==> src/rtl/zeroriscy_axi_ss_bridge.sv <==
// Single-outstanding AXI4-Lite slave to req/gnt/rvalid peripheral bridge.
// Optional macro SS_TIMEOUT_EN aborts peripheral accesses that stall for TIMEOUT_CYC cycles.
module zeroriscy_axi_ss_bridge #(
  parameter int unsigned NUM_SLV     = 2,
  parameter logic [31:0] SLV_BASE    = 32'h9A10_0000,
  parameter int unsigned SLV_SHIFT   = 8,
  parameter int unsigned TIMEOUT_CYC = 255
) (
  input  logic               clk,
  input  logic               reset,
  input  logic [31:0]        s_awaddr,
  input  logic               s_awvalid,
  output logic               s_awready,
  input  logic [31:0]        s_wdata,
  input  logic [3:0]         s_wstrb,
  input  logic               s_wvalid,
  output logic               s_wready,
  output logic [1:0]         s_bresp,
  output logic               s_bvalid,
  input  logic               s_bready,
  input  logic [31:0]        s_araddr,
  input  logic               s_arvalid,
  output logic               s_arready,
  output logic [31:0]        s_rdata,
  output logic [1:0]         s_rresp,
  output logic               s_rlast,
  output logic               s_rvalid,
  input  logic               s_rready,
  output logic               ss_req,
  output logic [NUM_SLV-1:0] ss_sel,
  output logic               ss_we,
  output logic [3:0]         ss_be,
  output logic [31:0]        ss_addr,
  output logic [31:0]        ss_wdata,
  input  logic               ss_gnt,
  input  logic               ss_rvalid,
  input  logic               ss_err,
  input  logic [31:0]        ss_rdata,
  output logic [1:0]         dbg_state
);
  localparam int unsigned IDX_W   = (NUM_SLV > 1) ? $clog2(NUM_SLV) : 1;
  localparam int unsigned TAG_LSB = SLV_SHIFT + IDX_W;
  localparam logic [IDX_W:0] NUM_SLV_W = NUM_SLV[IDX_W:0];

  typedef enum logic [1:0] {IDLE, REQ, WAIT, RESP} state_e;

  state_e             state_q;
  logic               wr_prio_q, is_wr_q;
  logic               bvalid_q, rvalid_q, req_q, we_q;
  logic [1:0]         resp_q;
  logic [31:0]        rdata_q, addr_q, wdata_q;
  logic [3:0]         be_q;
  logic [NUM_SLV-1:0] sel_q;

  // Handshakes: a transfer happens on a rising edge where valid and ready are both 1;
  // valid and its payload never drop or change before that edge.
  logic        wr_elig, rd_elig, pick_wr, acc_wr, acc_rd, acc_hit, tmo;
  logic [31:0] acc_addr;
  logic [IDX_W-1:0] acc_idx;
  assign wr_elig   = s_awvalid & s_wvalid;
  assign rd_elig   = s_arvalid;
  assign pick_wr   = wr_elig & (~rd_elig | wr_prio_q);
  assign acc_wr    = (state_q == IDLE) & pick_wr;
  assign acc_rd    = (state_q == IDLE) & rd_elig & ~pick_wr;
  assign s_awready = acc_wr;
  assign s_wready  = acc_wr;
  assign s_arready = acc_rd;
  assign acc_addr  = acc_wr ? s_awaddr : s_araddr;
  assign acc_idx   = acc_addr[SLV_SHIFT +: IDX_W];
  assign acc_hit   = (acc_addr[31:TAG_LSB] == SLV_BASE[31:TAG_LSB]) && ({1'b0, acc_idx} < NUM_SLV_W);

`ifdef SS_TIMEOUT_EN
  localparam int unsigned CNT_W = $clog2(TIMEOUT_CYC + 1);
  logic [CNT_W-1:0] cnt_q;
  assign tmo = (cnt_q == CNT_W'(TIMEOUT_CYC - 1));
  always_ff @(posedge clk or posedge reset) begin
    if (reset)                                   cnt_q <= '0;
    else if (state_q == REQ || state_q == WAIT)  cnt_q <= cnt_q + 1'b1;
    else                                         cnt_q <= '0;
  end
`else
  logic unused_tmo_cfg;
  assign unused_tmo_cfg = |TIMEOUT_CYC;
  assign tmo = 1'b0;
`endif

  // Completion is only honoured in WAIT or in the cycle the grant lands.
  logic        fin;
  logic [1:0]  fin_resp;
  logic [31:0] fin_rdata;
  always_comb begin
    fin       = 1'b0;
    fin_resp  = 2'b00;
    fin_rdata = '0;
    if (((state_q == REQ && ss_gnt) || state_q == WAIT) && ss_rvalid) begin
      fin       = 1'b1;
      fin_resp  = ss_err ? 2'b10 : 2'b00;
      fin_rdata = is_wr_q ? 32'h0 : ss_rdata;
    end else if ((state_q == REQ || state_q == WAIT) && tmo) begin
      fin      = 1'b1;
      fin_resp = 2'b10;
    end
  end

  always_ff @(posedge clk or posedge reset) begin
    if (reset) begin
      state_q <= IDLE; wr_prio_q <= 1'b1; is_wr_q <= 1'b0;
      bvalid_q <= 1'b0; rvalid_q <= 1'b0; req_q <= 1'b0; we_q <= 1'b0;
      resp_q <= 2'b00; rdata_q <= '0; addr_q <= '0; wdata_q <= '0;
      be_q <= '0; sel_q <= '0;
    end else begin
      case (state_q)
        IDLE: if (acc_wr | acc_rd) begin
          if (wr_elig & rd_elig) wr_prio_q <= ~acc_wr;
          is_wr_q <= acc_wr;
          addr_q  <= acc_addr;
          wdata_q <= acc_wr ? s_wdata : 32'h0;
          be_q    <= acc_wr ? s_wstrb : 4'hF;
          we_q    <= acc_wr;
          sel_q   <= acc_hit ? (NUM_SLV'(1) << acc_idx) : '0;
          if (acc_hit) begin
            req_q   <= 1'b1;
            state_q <= REQ;
          end else begin
            resp_q   <= 2'b11;
            rdata_q  <= '0;
            bvalid_q <= acc_wr;
            rvalid_q <= acc_rd;
            state_q  <= RESP;
          end
        end
        REQ, WAIT: if (fin) begin
          req_q    <= 1'b0;
          resp_q   <= fin_resp;
          rdata_q  <= fin_rdata;
          bvalid_q <= is_wr_q;
          rvalid_q <= ~is_wr_q;
          state_q  <= RESP;
        end else if (state_q == REQ && ss_gnt) begin
          req_q   <= 1'b0;
          state_q <= WAIT;
        end
        RESP: if ((is_wr_q & s_bready) | (~is_wr_q & s_rready)) begin
          bvalid_q <= 1'b0;
          rvalid_q <= 1'b0;
          state_q  <= IDLE;
        end
        default: state_q <= IDLE;
      endcase
    end
  end

  assign s_bvalid  = bvalid_q;
  assign s_bresp   = resp_q;
  assign s_rvalid  = rvalid_q;
  assign s_rresp   = resp_q;
  assign s_rdata   = rdata_q;
  assign s_rlast   = rvalid_q;
  assign ss_req    = req_q;
  assign ss_sel    = sel_q;
  assign ss_we     = we_q;
  assign ss_be     = be_q;
  assign ss_addr   = addr_q;
  assign ss_wdata  = wdata_q;
  assign dbg_state = state_q;
endmodule

==> config.mk <==
export PLATFORM = asap7
export DESIGN_NAME = zeroriscy_axi_ss_bridge
export DESIGN_NICKNAME = d
export VERILOG_FILES = /design/src/rtl/zeroriscy_axi_ss_bridge.sv
export SDC_FILE = /design/constraint.sdc
export NUM_CORES = 1
export LEC_CHECK = 0
export ABC_CLOCK_PERIOD_IN_PS = 535
export BUFFER_PORTS_ARGS = -buffer_cell BUFx2_ASAP7_75t_R
export CORE_MARGIN = 1
export CORE_UTILIZATION = 35
export CORNER = BC
export DETAILED_ROUTE_END_ITERATION = 6
export GPL_ROUTABILITY_DRIVEN = 1
export GPL_TIMING_DRIVEN = 0
export PLACE_DENSITY_LB_ADDON = 0.05
export SYNTH_ARGS = -nofsm -noshare
export SYNTH_HDL_FRONTEND = slang
export SYNTH_SLANG_ARGS = --single-unit
==> constraint.sdc <==
# times in ps, capacitances in fF
create_clock -name clk -period 535 [get_ports clk]
set_clock_uncertainty 15 [all_clocks]
set_input_delay 26.75 -clock clk [delete_from_list [all_inputs] [get_ports clk]]
set_output_delay 26.75 -clock clk [all_outputs]
set_load 3 [all_outputs]
==> impl_metrics.ini, run 1 <==
[outcome]
outcome = complete, no violations

[synth]
ys_ff_latch = 111
yosys_warnings = 1
seq_area_frac_synth = 0.5456
syn_avg_cell_area_um2 = 0.1480
yosysUniqueCellTypes = 31
postSynthCellCount = 521
syn-cell-area_um2 = 77.13

[timing]
slew_viol_final = 0
setup_viol = 0
max_slew_margin = 0.5127
tightest_slew_ps = 155.9
clock.fmax_mhz = 3519
fin_setup_tns_ps = 0
finalCriticalPeriod_ps = 284.1
rsz0062_at_grt = false
period_share = 0.5311
hold_viol_final = 0

[routing]
routed-via-count = 8074
first_pass_iters = 4
initialDrtViolationCount = 153
ant_nets = 0
drcViolationCount = 0
drt_wl_total_um = 2469
vias_per_cell = 6.098
wl_per_cell_um = 1.865

[layout]
multi_input_comb_area_um2 = 26.26
seqCellArea_um2 = 42.08
final_area_um2 = 128.9
layout-drive-gt1-share = 0.5806
fin_nets = 1353
n_fill_cell = 1211
syn_to_final_growth_pct = 67.09
diodes = 0

[pwr]
p_leak_uw = 0.06416
power_density_mw_per_mm2 = 13310
ir_drop_v = 0.003626
power_uw = 1715

[die]
die_area_um2 = 283.7
core_um2 = 215.7
num_rows = 54
io_pins = 258
start_util = 0.3575
die_h_um = 16.84
die_w_um = 16.84

[worst_setup_path]
rr_startpoint = wr_prio_q
ff2ff_path_depth = 10
startpoint = wr_prio_q
endpoint_kind = flop
cpMostUsedCell = BUFx6f
crit_slowest_cell = DFFASRHQNx1
required_ps = 570
r2r_end = s_rdata[1]
arrival_ps = 319
path_cells = AND2x2 -> OR3x2 -> INVx2 -> BUFx6f -> OA21x2 -> AO211x2 -> OAI21x1 -> BUFx6f -> AO32x1 -> BUFx2
worstSetupStartpointType = flop
crit_path_end = s_rdata[1]
crit_path_max_fanout = 11
crit_path_max_incr_delay_ps = 54
ff2ff_setup_slack_ps = 251
crit_type = reg -> reg

[clock_tree]
clkTransAtPathRegs_ps = 25
cts_tree = done
cts_buffers = 9
cts.htree.levels = 3
clock_latency_ps = 52
ctsResizeCount = 0
cts_setup_buffers = 0
root_buffer = BUFx4
cts_buffer_depth = 2
clkSinkCount = 111

[grt]
first_global_vias = 7488
grt_usage = 0.1008
grt_max_degree = 60
grt_pass1_wl_um = 3654
grt_overflow = 0

[hold_path]
hold_class = in -> reg

[placement]
dp_hpwl_um = 1743
io_buffers = 257
globalplace.congestion = 0.5320
postPlaceCellArea_um2 = 104.2

[run]
cap_violations = 0
[cell usage after synthesis, drive strengths merged]
| cell | count | area (um^2) |
|---|---|---|
| OA211 | 2 | 0.2333 |
| AOI22 | 1 | 0.1458 |
| AND2 | 20 | 1.750 |
| OA21 | 32 | 3.266 |
| OA22 | 4 | 0.5832 |
| OA33 | 1 | 0.1458 |
| OAI21 | 5 | 0.5832 |
| BUF | 45 | 3.660 |
| AO21 | 15 | 1.312 |
| AND3 | 28 | 2.449 |
| TIEHI | 1 | 0.04374 |
| AND4 | 1 | 0.1021 |
| AOI21 | 6 | 0.6998 |
| INV | 116 | 5.088 |
| OR3 | 23 | 2.027 |
| AO32 | 64 | 7.465 |
| OR2 | 1 | 0.08748 |
| NAND2 | 17 | 1.545 |
| DFFASRHQN | 111 | 42.08 |
| XNOR2 | 2 | 0.3208 |
| OR5 | 1 | 0.1166 |
| AOI211 | 1 | 0.1750 |
| OR4 | 11 | 1.123 |
| AO222 | 8 | 1.400 |
| AO211 | 2 | 0.4666 |
| NOR2 | 3 | 0.2624 |
[cells in the final DEF (no fill, tap or decap), types with 2 or more instances in the layout]
cell	count
AOI21x1	6
BUFx4	9
INVx3	2
AO21x1	15
OR3x1	22
AO211x2	2
OR4x1	11
OAI21x1	5
BUFx6f	5
TIEHIx1	111
OA22x2	4
AO32x1	64
NOR2x1	3
AND3x1	28
INVx1	114
INVx5	2
AND2x2	20
BUFx2	608
OA211x2	2
OA21x2	32
DFFASRHQNx1	111
AO222x2	8
NAND2x1	16
XNOR2x2	2
[sequential cells by signal, indices dropped and copies added, names as in the netlist]
register,flops
s_rdata,32
ss_addr,32
ss_wdata,32
ss_be,4
dbg_state,2
s_bresp,2
ss_sel,2
s_bvalid,1
s_rlast,1
ss_req,1
ss_we,1
wr_prio_q,1
[power by group]
part	total [uW]	switching [uW]	internal, uW	leakage [uW]
logic	1020	512	504	0.0505
clock network	168	115	52.8	0.00122
registers	531	48.8	482	0.0124
[cell families after synthesis]
| logic type | count (synthesis) | synth area share |
|---|---|---|
| buffers and inverters | 161 | 0.1134 |
| AO/OA/AOI/OAI | 141 | 0.2136 |
| flip-flops | 111 | 0.5456 |
| AND/OR/NAND/NOR | 105 | 0.1227 |
| XOR/XNOR | 2 | 0.004159 |
| other | 1 | 0.0005671 |
[layer usage]
| metal | global-route usage | part of all wire | wire [um] | vias to the layer above |
|---|---|---|---|---|
| M1 | - | - | - | 3057 |
| M2 | 0.2167 | 0.35 | 860 | 4308 |
| M3 | 0.2063 | 0.49 | 1221 | 555 |
| M4 | 0.02826 | 0.099 | 244 | 154 |
| M5 | 0.04218 | 0.058 | 142 | 0 |
| M6 | 0 | 0 | 0 | 0 |
| M7 | 0 | 0 | 0 | - |
[through the flow]
stage / util / hold slack [ps] / std cells / setup slack, ps
2_1_floorplan: - / 15.75 / 631 / 203.6
3_3_place_gp: 0.4813 / 23.39 / 996 / 118.1
3_5_place_dp: 0.4829 / 23.66 / 997 / 267.5
4_1_cts: 0.5612 / -28.39 / 1217 / 252.6
5_1_grt: 0.5974 / 0.05970 / 1324 / 244.5
6_report: 0.5974 / 2.512 / 1324 / 250.9
[worst min path at each step]
stage,cells past startpoint,slack [ps],end,startpoint
floorplan,2,16,s_bresp[1],ss_err
global route,4,0.06,ss_addr[23],s_araddr[23]
detailed placement,1,24,s_bresp[1],s_bresp[1]
global placement,1,23,s_bresp[1],s_bresp[1]
finish,4,3,ss_addr[23],s_araddr[23]
CTS,2,-28,ss_addr[2],s_awaddr[2]
[what timing repair did]
action	CTS	global route
setup endpoints to repair	0	0
hold buffers	204	107
endpoints found under the hold margin	158	93
[area by class of cell]
class / instances / share of cell area
sequential: 111 / 0.3265
clock inverter: 6 / 0.008033
multi-input combinational: 248 / 0.2038
inverter: 116 / 0.03971
tap: 108 / 0.02444
buffer: 45 / 0.02840
timing repair buffer: 569 / 0.3238
tie: 111 / 0.03767
clock buffer: 10 / 0.007693
[worst max-delay path: cells and delay by family, from the launching register on]
family | cells | cell delay, ps
compound gates | 4 | 91
simple gates | 2 | 56
buf+inv | 4 | 62
flops | 1 | 54
Note: power is estimated with default switching activity, not from simulation.
==> run 2, diff against run 1 <==
--- a/config.mk
+++ b/config.mk
@@ -5,7 +5,8 @@
 export SDC_FILE = /design/constraint.sdc
 export NUM_CORES = 1
 export LEC_CHECK = 0
-export ABC_CLOCK_PERIOD_IN_PS = 535
+export ABC_AREA = 1
+export ABC_CLOCK_PERIOD_IN_PS = 250
 export BUFFER_PORTS_ARGS = -buffer_cell BUFx2_ASAP7_75t_R
 export CORE_MARGIN = 1
 export CORE_UTILIZATION = 35
==> constraint.sdc (replaced) <==
# times in ps, capacitances in fF
create_clock -name clk -period 250 [get_ports clk]
set_clock_uncertainty 15 [all_clocks]
set_input_delay 12.5 -clock clk [delete_from_list [all_inputs] [get_ports clk]]
set_output_delay 12.5 -clock clk [all_outputs]
set_load 3 [all_outputs]
==> run 2 against run 1 <==
Net effect: the run now ends with setup timing unresolved; via count is 20% higher; maximum frequency increased by 1.8%; register-to-register slack lost 280 ps; first-iteration DRC count increased by 9.8%; sequential power increased by 130%; critical path depth grew 4; combinational power increased to 2.6 times the previous value; flip-flop and latch count did not move; routed wire length rose by 24%; design area grew 29%; area after synthesis is 25% higher; largest power group unchanged.
==> impl_metrics.ini, run 2 <==
[outcome]
outcome = finished with violations
violations = setup timing

[placement]
globalplace.congestion = 0.5305
dp_hpwl_um = 2037
postPlaceCellArea_um2 = 124.1
io_buffers = 257
pre_cts_slack_ps = -41.67

[routing]
drt_wl_total_um = 3061
initialDrtViolationCount = 168
m2_length_um = 1113
routed-wl-m3_um = 1546
first_pass_iters = 4
vias_per_cell = 5.723
routed-via-count = 9695
wl_m4_um = 235
wl_per_cell_um = 1.807
drcViolationCount = 0
ant_nets = 0

[worst_setup_path]
arrival_ps = 302
crit_path_max_fanout = 8
cp_num_buf_inv = 3
worstSetupStartpointType = flop
required_ps = 273
ff2ff_path_depth = 14
cpMostUsedCell = NAND2x1
path_cells = AND2x2 -> NOR2x2 -> BUFx6f -> BUFx12f -> NAND3x1 -> NAND2x1 -> NOR2x1 -> NAND2x1 -> NOR2x1 -> NAND2x1 -> NOR3x2 -> NOR2x2 -> BUFx6f -> OAI21x1
endpoint_kind = flop
worst-path-stages = 14
crit_slowest_cell = DFFASRHQNx1
rr_startpoint = wr_prio_q
startpoint = wr_prio_q
cp_top_family = simple AND/OR/NAND/NOR gates
crit_type = reg -> reg
crit_path_max_incr_delay_ps = 51

[die]
num_rows = 61
die_w_um = 18.59
start_util = 0.3539
io_pins = 258
core_um2 = 272.2
die_h_um = 18.59
die_area_um2 = 345.5

[synth]
syn_avg_cell_area_um2 = 0.1398
yosys_warnings = 1
postSynthCellCount = 689
ys_async_sr_fraction = 1.000
yosysUniqueCellTypes = 28
synthDominantCellAreaShare = 0.4369
synth_top_cell_by_area = DFFASRHQNx1
yosysMostFrequentCell = INVx1
ys_ff_latch = 111
synth_commonest_cells = 155 x INVx1, 111 x DFFASRHQNx1, 94 x OAI21x1, 59 x NAND3x1, 54 x NAND2x1
syn-cell-area_um2 = 96.30
seq_area_frac_synth = 0.4369
synth.area.top_cells = DFFASRHQNx1 44%, OAI21x1 11%, NAND3x1 9.8%, INVx1 7.0%, NAND2x1 4.9%
synth_flop_cell = DFFASRHQNx1

[timing]
setup_viol = 40
rsz0062_at_grt = true
clock.fmax_mhz = 3581
hold_viol_final = 0
max_slew_margin = 0.6150
slew_viol_final = 0
hold_ws_ps = 1.533
tightest_slew_ps = 123.2
finalCriticalPeriod_ps = 279.2
period_share = 1.117
fin_setup_tns_ps = -1013
fin_ws_ps = -29.23

[clock_tree]
cts_buffer_depth = 2
cts_tree = done
clkSinkCount = 111
cts_buffers = 9
cts.htree.levels = 3
root_buffer = BUFx4
clkTransAtPathRegs_ps = 27
clock_latency_ps = 52

[pwr]
ir_drop_v = 0.01308
power_density_mw_per_mm2 = 25500
p_leak_uw = 0.08765
power_uw = 4230

[layout]
layout-drive-gt1-share = 0.5566
diodes = 0
fin_nets = 1709
final_area_um2 = 165.9
mostFrequentLayoutCell = BUFx2
mostFrequentLayoutCells = 734 x BUFx2, 154 x INVx1, 111 x DFFASRHQNx1, 111 x TIEHIx1, 94 x OAI21x1
syn_to_final_growth_pct = 72.25

[grt]
grt_max_degree = 45
grt_usage = 0.09840
grt_overflow = 0
grt_pass1_wl_um = 4280
first_global_vias = 8431

[hold_path]
hold_depth = 6
hold_class = in -> reg
hp-start = s_awaddr[9]

[run]
cap_violations = 0
run 2: final timing paths:
check / endpoint / slack (ps)
worst min-delay path: ss_addr[9] / 2
worst min register to register: s_rdata[18] / 23
worst max register to register: s_rdata[6] / -29
max in group asynchronous: wr_prio_q / 144
worst max-delay path: s_rdata[6] / -29
min in group asynchronous: s_rdata[19] / 9
run 2: worst min-delay path, stage by stage:
cell and delay [ps]:
BUFx2 13, NAND3x1 11, NAND2x1 8, BUFx2 14
AO21x1 13, BUFx2 12
run 2: cells by family after synthesis:
| family | share of synthesized area |
|---|---|
| AOI/OAI and AO/OA | 0.2092 |
| DFF | 0.4369 |
| buffers and inverters | 0.1235 |
| xor gates and xnor gates | 0.001665 |
| and+or+nand+nor | 0.2282 |
| other | 0.0004542 |
run 2: power by group:
| part | internal, uW | total, uW | leakage [uW] | switching (uW) |
|---|---|---|---|---|
| logic | 1220 | 2650 | 0.0741 | 1430 |
| clock network | 127 | 373 | 0.00127 | 247 |
| registers | 1060 | 1200 | 0.0122 | 140 |
run 2: layout make-up:
| class | count | area [um^2] |
|---|---|---|
| buffer | 52 | 6.517 |
| clock buffer | 11 | 1.166 |
| clock inverter | 5 | 0.7144 |
| fill | 1510 | 106.3 |
| inverter | 156 | 6.926 |
| multi-input combinational | 369 | 42.65 |
| sequential | 111 | 42.08 |
| tap | 122 | 3.558 |
| tie | 111 | 4.855 |
| timing repair buffer | 757 | 57.42 |
run 2: routing by layer:
layer / part of all wire / GRT usage
M7: 0 / 0
M6: 0 / 0
M5: 0.054 / 0.03868
M4: 0.077 / 0.02887
M3: 0.51 / 0.2031
M2: 0.36 / 0.2115
run 2: per-stage QoR:
step,util,instances
2_1_floorplan,-,799
5_1_grt,0.6095,1694
3_5_place_dp,0.4559,1180
4_1_cts,0.5521,1483
6_report,0.6095,1694
3_3_place_gp,0.4535,1178
run 2: what timing repair did:
item,in CTS,in global routing
hold buffers,248,206
setup buffers,34,5
setup endpoints to repair,73,71
pin swaps,34,6
resized for setup,51,5
endpoints found under the hold margin,160,104
cloned,5,0
==> run 3, diff against run 2 <==
--- a/config.mk
+++ b/config.mk
@@ -8,6 +8,7 @@
 export ABC_AREA = 1
 export ABC_CLOCK_PERIOD_IN_PS = 250
 export BUFFER_PORTS_ARGS = -buffer_cell BUFx2_ASAP7_75t_R
+export CAP_MARGIN = 40
 export CORE_MARGIN = 1
 export CORE_UTILIZATION = 35
 export CORNER = BC
@@ -15,6 +16,7 @@
 export GPL_ROUTABILITY_DRIVEN = 1
 export GPL_TIMING_DRIVEN = 0
 export PLACE_DENSITY_LB_ADDON = 0.05
+export SKIP_CTS_REPAIR_TIMING = 1
 export SYNTH_ARGS = -nofsm -noshare
 export SYNTH_HDL_FRONTEND = slang
 export SYNTH_SLANG_ARGS = --single-unit
==> run 3 against run 2 <==
Net effect: the run ends with hold timing, setup timing unresolved; critical path depth unchanged; sequential share of layout area is 2.6 points higher; first-iteration DRC count down 1.2%; routed wire length fell by 8.1%; final cell count is 12% lower; clock-buffer cell count unchanged; largest power group unchanged; non-clock buffer count shrank 198; total power is 2.2% lower; design area is 9.1% lower.
==> impl_metrics.ini, run 3 (synthesized netlist as in run 2, its figures left out) <==
[pwr]
power_density_mw_per_mm2 = 27450
p_leak_uw = 0.07793
ir_drop_v = 0.01287

[timing]
setup_viol = 42
hold_viol_final = 103
finalCriticalPeriod_ps = 283.7
fin_ws_ps = -33.74
fin_setup_tns_ps = -1218
max_slew_margin = 0.6400
rsz0062_at_grt = true
period_share = 1.135
clock.fmax_mhz = 3524
slew_viol_final = 0
tightest_slew_ps = 115.2
hold_ws_ps = -33.58

[layout]
seqCellArea_um2 = 42.08
multi_input_comb_area_um2 = 42.52
diodes = 0
n_fill_cell = 1565
syn_to_final_growth_pct = 56.50
fin_util = 0.5538
fin_nets = 1511
mostFrequentLayoutCell = BUFx2
layout-drive-gt1-share = 0.4920
mostFrequentLayoutCells = 533 x BUFx2, 154 x INVx1, 111 x DFFASRHQNx1, 111 x TIEHIx1, 94 x OAI21x1

[clock_tree]
clkSinkCount = 111
cts.htree.levels = 3
clock_latency_ps = 52
cts_tree = done
root_buffer = BUFx4
cts_buffers = 9
clkTransAtPathRegs_ps = 25
cts_buffer_depth = 2

[worst_setup_path]
crit_path_max_fanout = 8
worstSetupStartpointType = flop
crit_type = reg -> reg
required_ps = 281
arrival_ps = 315
endpoint_kind = flop

[routing]
first_pass_iters = 4
initialDrtViolationCount = 166
ant_nets = 0
routed-via-count = 8780
drt_wl_total_um = 2814
vias_per_cell = 5.869
wl_per_cell_um = 1.881
drcViolationCount = 0

[grt]
grt_overflow = 0
grt_pass1_wl_um = 3838
grt_max_degree = 45
grt_usage = 0.08964
first_global_vias = 7090

[die]
die_w_um = 18.59
start_util = 0.3539
die_h_um = 18.59
core_um2 = 272.2
die_area_um2 = 345.5
num_rows = 61
io_pins = 258

[hold_path]
hold_class = in -> reg

[outcome]
outcome = finished with violations
violations = hold timing, setup timing

[placement]
io_buffers = 257
dp_hpwl_um = 2037
pre_cts_slack_ps = -41.67
globalplace.congestion = 0.5305

[run]
cap_violations = 0
-- run 3: path summary, 6_finish.rpt --
path / start / endpoint / slack, ps / cells after the start
max: wr_prio_q / s_rdata[6] / -34 / 14
min: s_araddr[3] / ss_addr[3] / -34 / 3
min in group asynchronous: reset / s_rdata[19] / 7 / 7
min reg2reg: s_rdata[18] / s_rdata[18] / 23 / 1
max reg2reg: wr_prio_q / s_rdata[6] / -34 / 14
max in group asynchronous: reset / wr_prio_q / 145 / 8
-- run 3: layout make-up --
cell class / count / area share
Multi-Input combinational cell: 369 / 0.2821
Timing Repair Buffer: 559 / 0.2821
Sequential cell: 111 / 0.2792
Inverter: 156 / 0.04595
Buffer: 52 / 0.04237
Tie cell: 111 / 0.03221
Tap cell: 122 / 0.02360
Clock buffer: 11 / 0.007739
Clock inverter: 5 / 0.004740
-- run 3: report_power, final --
part | internal, uW | switching, uW | total, uW
combinational | 1170 | 1400 | 2570
sequential | 1060 | 138 | 1200
clock | 126 | 243 | 369
-- run 3: layer usage --
metal  part of all wire  routed length, um  track usage  vias to the layer above
M7                    0                  0            0                        -
M6                    0                  0            0                        0
M5                0.064                179      0.04116                        0
M4                0.080                226      0.02796                      166
M3                 0.48               1360       0.1738                      470
M2                 0.37               1049       0.1995                     4694
M1                    -                  -            -                     3450
-- run 3: critical path, stage by stage (launching register included) --
cell	delay, ps
DFFASRHQNx1	51
AND2x2	23
NOR2x2	11
BUFx6f	17
BUFx6f	15
NAND3x1	7
NAND2x1	13
NOR2x1	10
NAND2x1	11
NOR2x1	10
NAND2x1	17
NOR3x2	17
NOR2x2	24
BUFx6f	21
OAI21x1	8
-- run 3: stage by stage --
| step | power (uW) | area (um^2) | std cells | hold slack [ps] |
|---|---|---|---|---|
| after detailed placement | 3435 | 124.1 | 1180 | 13.75 |
| after CTS | 3797 | 126.0 | 1196 | -46.55 |
| after floorplan | 2827 | 101.1 | 799 | 2.061 |
| final | 4137 | 150.7 | 1496 | -33.58 |
| after global routing | 4293 | 150.7 | 1496 | -37.68 |
| after global placement | 3428 | 123.4 | 1178 | 13.64 |
